`config.mk`:
```
export PLATFORM = asap7
export DESIGN_NAME = stage_sequencer_flat
export DESIGN_NICKNAME = d
export VERILOG_FILES = /design/src/rtl/stage_sequencer_pkg.sv /design/src/rtl/stage_sequencer_if.sv /design/src/rtl/stage_sequencer_counters.sv /design/src/rtl/stage_sequencer.sv /design/src/flat_wrapper.sv
export SDC_FILE = /design/constraint.sdc
export NUM_CORES = 1
export LEC_CHECK = 0
export BUFFER_PORTS_ARGS = -buffer_cell BUFx2_ASAP7_75t_R
export CAP_MARGIN = 0
export CORE_AREA = 1.2 1.2 5.3 5.5
export CORNER = TC
export DETAILED_ROUTE_END_ITERATION = 10
export DIE_AREA = 0 0 6.5 6.7
export GPL_ROUTABILITY_DRIVEN = 0
export PLACE_DENSITY = 0.72
export SLEW_MARGIN = 10
export SYNTH_ARGS = -nofsm -noshare
export SYNTH_HDL_FRONTEND = slang
export SYNTH_SLANG_ARGS = --single-unit
```
`constraint.sdc`:
```
# times in ps, capacitances in fF
create_clock -name clk -period 300 [get_ports clk]
set_input_delay 15 -clock clk [delete_from_list [all_inputs] [get_ports clk]]
set_output_delay 15 -clock clk [all_outputs]
set_load 5 [all_outputs]
```
`src/rtl/stage_sequencer_pkg.sv`:
```
// Shared types for the multicycle stage sequencer.
// Optional perf counters are enabled with SEQ_PERF_COUNTERS_EN.
package stage_sequencer_pkg;
    localparam int NSTAGE = 5;
    localparam int CNT_W  = 64;

    localparam int STG_FETCH  = 0;
    localparam int STG_DECODE = 1;
    localparam int STG_EXEC   = 2;
    localparam int STG_MEM    = 3;
    localparam int STG_WRITE  = 4;

    typedef logic [NSTAGE-1:0] stage_vec_t;

    typedef enum logic [2:0] {
        S_IDLE,
        S_FETCH,
        S_DECODE,
        S_EXEC,
        S_MEM,
        S_WRITE,
        S_HALT
    } seq_state_t;
endpackage

```
`src/rtl/stage_sequencer_if.sv`:
```
// Enable/fin handshake bundle between the sequencer and the stages.
// Decode also reports skip_mem and halt alongside its fin.
interface stage_sequencer_if;
    import stage_sequencer_pkg::*;

    stage_vec_t stage_en;
    stage_vec_t stage_fin;
    logic       skip_mem;
    logic       halt;

    modport master (
        output stage_en,
        input  stage_fin,
        input  skip_mem,
        input  halt
    );

    modport slave (
        input  stage_en,
        output stage_fin,
        output skip_mem,
        output halt
    );
endinterface

```
`src/rtl/stage_sequencer_counters.sv`:
```
// Saturating busy-cycle and retired-instruction counters.
// Instantiated only when SEQ_PERF_COUNTERS_EN is defined.
module seq_perf_counters
    import stage_sequencer_pkg::*;
(
    input  logic             clk,
    input  logic             rst,
    input  logic             cyc_inc,
    input  logic             ret_inc,
    output logic [CNT_W-1:0] cycle_cnt,
    output logic [CNT_W-1:0] instret_cnt
);
    always_ff @(posedge clk) begin
        if (rst) begin
            cycle_cnt   <= '0;
            instret_cnt <= '0;
        end else begin
            if (cyc_inc && (cycle_cnt != '1))
                cycle_cnt <= cycle_cnt + CNT_W'(1);
            if (ret_inc && (instret_cnt != '1))
                instret_cnt <= instret_cnt + CNT_W'(1);
        end
    end
endmodule

```
`src/rtl/stage_sequencer.sv`:
```
// Multicycle control FSM: steps one instruction through the five stages.
// Define SEQ_PERF_COUNTERS_EN to add the cycle_cnt/instret_cnt ports.
module stage_sequencer
    import stage_sequencer_pkg::*;
(
    input  logic clk,
    input  logic rst,
    input  logic start,
    input  logic stop_req,
    input  logic stall,
    stage_sequencer_if.master sif,
    output logic busy,
    output logic halted,
    output logic inst_done
`ifdef SEQ_PERF_COUNTERS_EN
    ,
    output logic [CNT_W-1:0] cycle_cnt,
    output logic [CNT_W-1:0] instret_cnt
`endif
);
    seq_state_t state_q, state_d;
    logic       skip_q, skip_d;

    always_ff @(posedge clk) begin
        if (rst) begin
            state_q <= S_IDLE;
            skip_q  <= 1'b0;
        end else begin
            state_q <= state_d;
            skip_q  <= skip_d;
        end
    end

    always_comb begin
        state_d      = state_q;
        skip_d       = skip_q;
        sif.stage_en = '0;
        inst_done    = 1'b0;
        unique case (state_q)
            S_IDLE: begin
                if (start && !stall)
                    state_d = S_FETCH;
            end
            S_FETCH: begin
                sif.stage_en[STG_FETCH] = 1'b1;
                if (sif.stage_fin[STG_FETCH])
                    state_d = S_DECODE;
            end
            S_DECODE: begin
                sif.stage_en[STG_DECODE] = 1'b1;
                if (sif.stage_fin[STG_DECODE]) begin
                    skip_d = sif.skip_mem;
                    if (sif.halt)
                        state_d = S_HALT;
                    else if (sif.skip_mem)
                        state_d = S_WRITE;
                    else
                        state_d = S_EXEC;
                end
            end
            S_EXEC: begin
                sif.stage_en[STG_EXEC] = 1'b1;
                if (sif.stage_fin[STG_EXEC])
                    state_d = skip_q ? S_WRITE : S_MEM;
            end
            S_MEM: begin
                sif.stage_en[STG_MEM] = 1'b1;
                if (sif.stage_fin[STG_MEM])
                    state_d = S_WRITE;
            end
            S_WRITE: begin
                sif.stage_en[STG_WRITE] = 1'b1;
                if (sif.stage_fin[STG_WRITE]) begin
                    inst_done = 1'b1;
                    // stop and stall both park in IDLE; start resumes either
                    if (stop_req || stall)
                        state_d = S_IDLE;
                    else
                        state_d = S_FETCH;
                end
            end
            S_HALT: begin
                state_d = S_HALT;
            end
            default: begin
                state_d = S_IDLE;
            end
        endcase
    end

    assign busy   = (state_q != S_IDLE) && (state_q != S_HALT);
    assign halted = (state_q == S_HALT);

`ifdef SEQ_PERF_COUNTERS_EN
    seq_perf_counters u_perf (
        .clk         (clk),
        .rst         (rst),
        .cyc_inc     (busy),
        .ret_inc     (inst_done),
        .cycle_cnt   (cycle_cnt),
        .instret_cnt (instret_cnt)
    );
`endif
endmodule

```
`src/flat_wrapper.sv`:
```
// flat-port wrapper written by rule: the top's interface ports become plain ports
module stage_sequencer_flat import stage_sequencer_pkg::*;
  (clk, rst, start, stop_req, stall, busy, halted, inst_done, sif_stage_en, sif_stage_fin, sif_skip_mem, sif_halt);
  stage_sequencer_if sif_i ();
  input  logic clk;
  input  logic rst;
  input  logic start;
  input  logic stop_req;
  input  logic stall;
  output logic busy;
  output logic halted;
  output logic inst_done;
  output wire logic [$bits(sif_i.stage_en)-1:0] sif_stage_en;
  input wire logic [$bits(sif_i.stage_fin)-1:0] sif_stage_fin;
  input wire logic [$bits(sif_i.skip_mem)-1:0] sif_skip_mem;
  input wire logic [$bits(sif_i.halt)-1:0] sif_halt;
  assign sif_stage_en = sif_i.stage_en;
  assign sif_i.stage_fin = sif_stage_fin;
  assign sif_i.skip_mem = sif_skip_mem;
  assign sif_i.halt = sif_halt;
  stage_sequencer u_core (.clk(clk), .rst(rst), .start(start), .stop_req(stop_req), .stall(stall), .sif(sif_i), .busy(busy), .halted(halted), .inst_done(inst_done));
endmodule
```
# Word-level counts from Yosys, hierarchy flattened
# Cells that the tools add are included.
dict set report classes {
  n_eq_ne 13
  n_reduce_logical 8
  n_mux 18
}
# operator n
set ops {}
lappend ops {{3-bit 2-to-1 mux} 8}
lappend ops {{3-bit case mux with 7 select lines} 1}
lappend ops {{2-bit != test (second input constant)} 5}
lappend ops {{3-bit equality test (second input constant)} 3}
lappend ops {{1-bit 2-to-1 mux} 9}
lappend ops {{3-bit by 2-bit equality test with 1-bit output (second input constant)} 2}
lappend ops {{6-bit AND reduction} 1}
lappend ops {{3-bit by 1-bit equality test with 1-bit output (second input constant)} 1}
lappend ops {{3-bit zero test} 1}
lappend ops {{3-bit != test (second input constant)} 1}
lappend ops {{3-bit nonzero test} 1}
lappend ops {{1-bit logical AND} 2}
lappend ops {{2-bit by 1-bit != test with 1-bit output (second input constant)} 1}
lappend ops {{2-bit AND reduction} 1}
lappend ops {{1-bit zero test} 1}
lappend ops {{1-bit logical OR} 1}
dict set report totals {
  inputBits 12
  ff_bits 4
}

# Longest topological paths before layout
dict set report logic_depth {
  word_depth 4
  ltp_mapped 6
}

# Worst setup path before layout
# OpenSTA, ideal clock, no wires.
dict set report synth_timing {
  path_kind {reg-to-reg}
  startpoint {register u_core.state_q[1]}
  endpoint {register u_core.state_q[0]}
  path_stages_with_launch 7
  setup_time_ps 21.2
  slack_ps 66.4
  arrival_time_ps 212.4
  path_cell_list {DFFHQNx1 > BUFx12f > INVx8 > OR4x1 > OA211x2 > OR5x1 > OAI21x1}
}
dict set report synth_via {
  elab_chain_len 3
  word_cells_on_any_way 15
}
# item line
set synth_lines {}
lappend synth_lines {{from (decl)} stage_sequencer.sv:21} ;# seq_state_t state_q, state_d;
lappend synth_lines {{from (signal assigned)} stage_sequencer.sv:29} ;# state_q <= state_d;
lappend synth_lines {{3-bit equality test (tied with other cells)} stage_sequencer.sv:39} ;# unique case (state_q)
lappend synth_lines {{2-bit != test (no line) / 2-bit by 1-bit != test with 1-bit output (equally long branches)} n/a}
lappend synth_lines {{6-bit AND reduction (no line)} n/a}
# Parallel ways exist; a longest one is shown, timed or not.
# A chain may end at the register's enable or synchronous reset.

# Worst setup path in the final report
dict set report layout_timing {
  startpoint {register u_core.state_q[0]}
  endpoint {register u_core.state_q[0]}
}
# Same word-level chain as after synthesis.

==> reports/results.txt <==
Maximum vdd drop = 0.00404 V
DR WL/cell = 1.23 um
Worst path slowest cell = DFFHQNx1
PortBufs = 19
Async SR Flop Fraction = 0%
Core Area = 16.4 sq um
DP HPWL = 112 um
Arr. time, crit path = 259 ps
Routed wl M3 = 56 um
Syn avg cell area = 0.114 sq um
Fin. Hold Viols = 0
Tcrit/Tclk final = 79.1%
Ys Warns = 1
Hold depth = 3
Antenna cells = 0
Multi-input gate area = 4.23 sq um
Skew-Pair Late Insertion Delay = 34 ps
Via count = 564
Setup slack, reg-to-reg = 63 ps
Clock transition at path regs = 10 ps
Hold Path Origin = rst
Fmax = 4210 MHz
Final Max Tran Viols = 0
Fillers = 114
Final setup fails = 0
Ports = 20
Ys flop type = DFFHQNx1
Root Driver = BUFx2
DIE AREA = 43.6 sq um
# clock sinks = 4
Die width = 6.50 um
TNS Setup = 0 ps
Area grow syn2layout = 33.0%
Initial Util = 39.6%
Rows = 15
Crit path max fanout = 10
Tmin final = 237 ps
Register area = 1.17 sq um
Post-Synthesis Cells = 57
WL M4 = 19 um
CTS Hold Bufs = 0
CP peak stage delay = 78 ps
Mapped cell area = 6.49 sq um
Die Span Y = 6.70 um
Hold Crit Class = input pin to flip-flop
Hold Path Sink = u_core.state_q[2]
First DRT Iteration DRCs = 6
CP Capture Type = flip-flop
Status = complete, no violations
Max-slew headroom = 78.2%
Reg-to-reg endpoint = u_core.state_q[0]
R2R cell count = 6
Critical path class = flip-flop to flip-flop
DRT Wirelength = 133 um
Largest net degree at the start of global routing = 11
Worst-Margin Slew = 69.8 ps
CTS Buffer Depth = 2
Startpoint types = flip-flop
Post-CTS Setup Inserts = 0
GR Overflow Total = 0
Pre-antenna DRT Iters = 2
Drc violations = 0
Critical R2R Launch = u_core.state_q[0]
Vias per Instance = 5.22
First-pass GRT wire length = 216 um
Clock skew = 1.60 ps
TritonCTS clock tree = built
LEAKAGE = 8.22 nW
Power Density = 14400 mW/mm^2
Layout Cells excl Fill = 108
Net Count, Synth = 69
M2 wire length = 49 um
Unrepaired setup endpoints after global routing = no
Post-CTS Resized = 0
Critical Path RT = 322 ps
Max Cap Viol = 0
Overall Global Routing Usage = 3.92%
Crit-path cells = BUFx3, OR3x1, INVx1, OA21x2, OR5x1, OAI21x1
H-tree lvl count = 1
Total CTS buffers = 3
Seq/Total Area, Yosys = 18.0%
Placed cells = 105
Vias in the first global route = 576
Synth Register Bits = 4
Final ANT Viol Nets = 0
Share of layout cells above drive strength 1 = 53.8%
Yosys cell types = 25
Fin nets = 92
==> kinds of logic (layout without fill, tap and decap cells) <==
group / count (synthesis) / in the layout / synth area share (%)
and+or+nand+nor: 24 / 24 / 36.0
AOI/OAI and AO/OA: 15 / 15 / 26.7
buffers and inverters: 13 / 34 / 16.9
DFF: 4 / 4 / 18.0
xor gates and xnor gates: 1 / 1 / 2.47
==> cells in the final DEF (no fill, tap or decap), drive strengths merged, types with 3 or more instances in the layout <==
cell and count:
BUF 25, INV 9, AND3 8, OA211 5, DFFHQN 4, OA21 3
AO21 3, OR2 3
==> cell type report <==
cell class | count | area share, %
flip-flops and latches | 4 | 13.5
repair buffers | 22 | 19.1
inverters | 9 | 5.74
well taps | 30 | 10.1
clock buffers | 3 | 2.53
multi-input cells | 40 | 49.0
==> through the flow <==
| stage | hold slack (ps) | total power [mW] | worst slack (ps) | area (sq um) | util [%] |
|---|---|---|---|---|---|
| after detailed placement | 51.3 | 0.108 | 58.0 | 8.41 | 51.3 |
| after floorplan | 28.5 | 0.0995 | 66.4 | 6.49 | - |
| after global routing | 17.0 | 0.129 | 55.7 | 8.63 | 52.6 |
| final | 14.0 | 0.124 | 62.7 | 8.63 | 52.6 |
| after CTS | 14.3 | 0.124 | 63.4 | 8.63 | 52.6 |
| after global placement | 51.1 | 0.108 | 60.0 | 8.41 | 51.3 |
==> where the power goes <==
part | switching [mW] | leakage [nW] | internal, mW
clock | 0.00637 | 0.205 | 0.0101
combinational | 0.0411 | 7.13 | 0.0368
sequential | 0.00735 | 0.885 | 0.0226
==> routing by layer <==
metal  part of all wire, %  track usage (%)  vias up
M7                       0                0        -
M6                       0                0        0
M5                     6.0             2.57        0
M4                      14             2.13        8
M3                      42             7.16       36
M2                      37             7.56      278
M1                       -                -      242
==> critical path: cells and delay by family (launching register included) <==
kind	cells	cell delay, ps
compound gates	2	37
buf+inv	2	42
flops	1	78
simple gates	2	67
==> flip-flops by register name (all words and copies together), names as in the netlist <==
register        flops
u_core.skip_q       1
u_core.state_q      3
==> synthesized netlist by cell type (all sizes together) (2+ instances only) <==
master | n | area share, %
OA211 | 5 | 9.0
NAND2 | 2 | 2.7
INV | 9 | 7.6
AND2 | 2 | 2.7
OA21 | 3 | 4.7
AO21 | 3 | 4.0
AND4 | 2 | 3.6
AOI211 | 2 | 5.4
NOR2 | 2 | 2.7
DFFHQN | 4 | 18
OR2 | 3 | 4.9
OR3 | 2 | 2.7
BUF | 4 | 9.2
AND3 | 8 | 11
==> worst max-delay path by stage <==
stage / startpoint / end / depth (start not counted)
5_1_grt: u_core.state_q[0] / u_core.state_q[0] / 6
4_1_cts: u_core.state_q[0] / u_core.state_q[0] / 6
3_3_place_gp: u_core.state_q[0] / u_core.state_q[0] / 5
2_1_floorplan: u_core.state_q[1] / u_core.state_q[0] / 6
3_5_place_dp: u_core.state_q[0] / u_core.state_q[0] / 5
6_report: u_core.state_q[0] / u_core.state_q[0] / 6
Power figures use the tool's default switching activity.
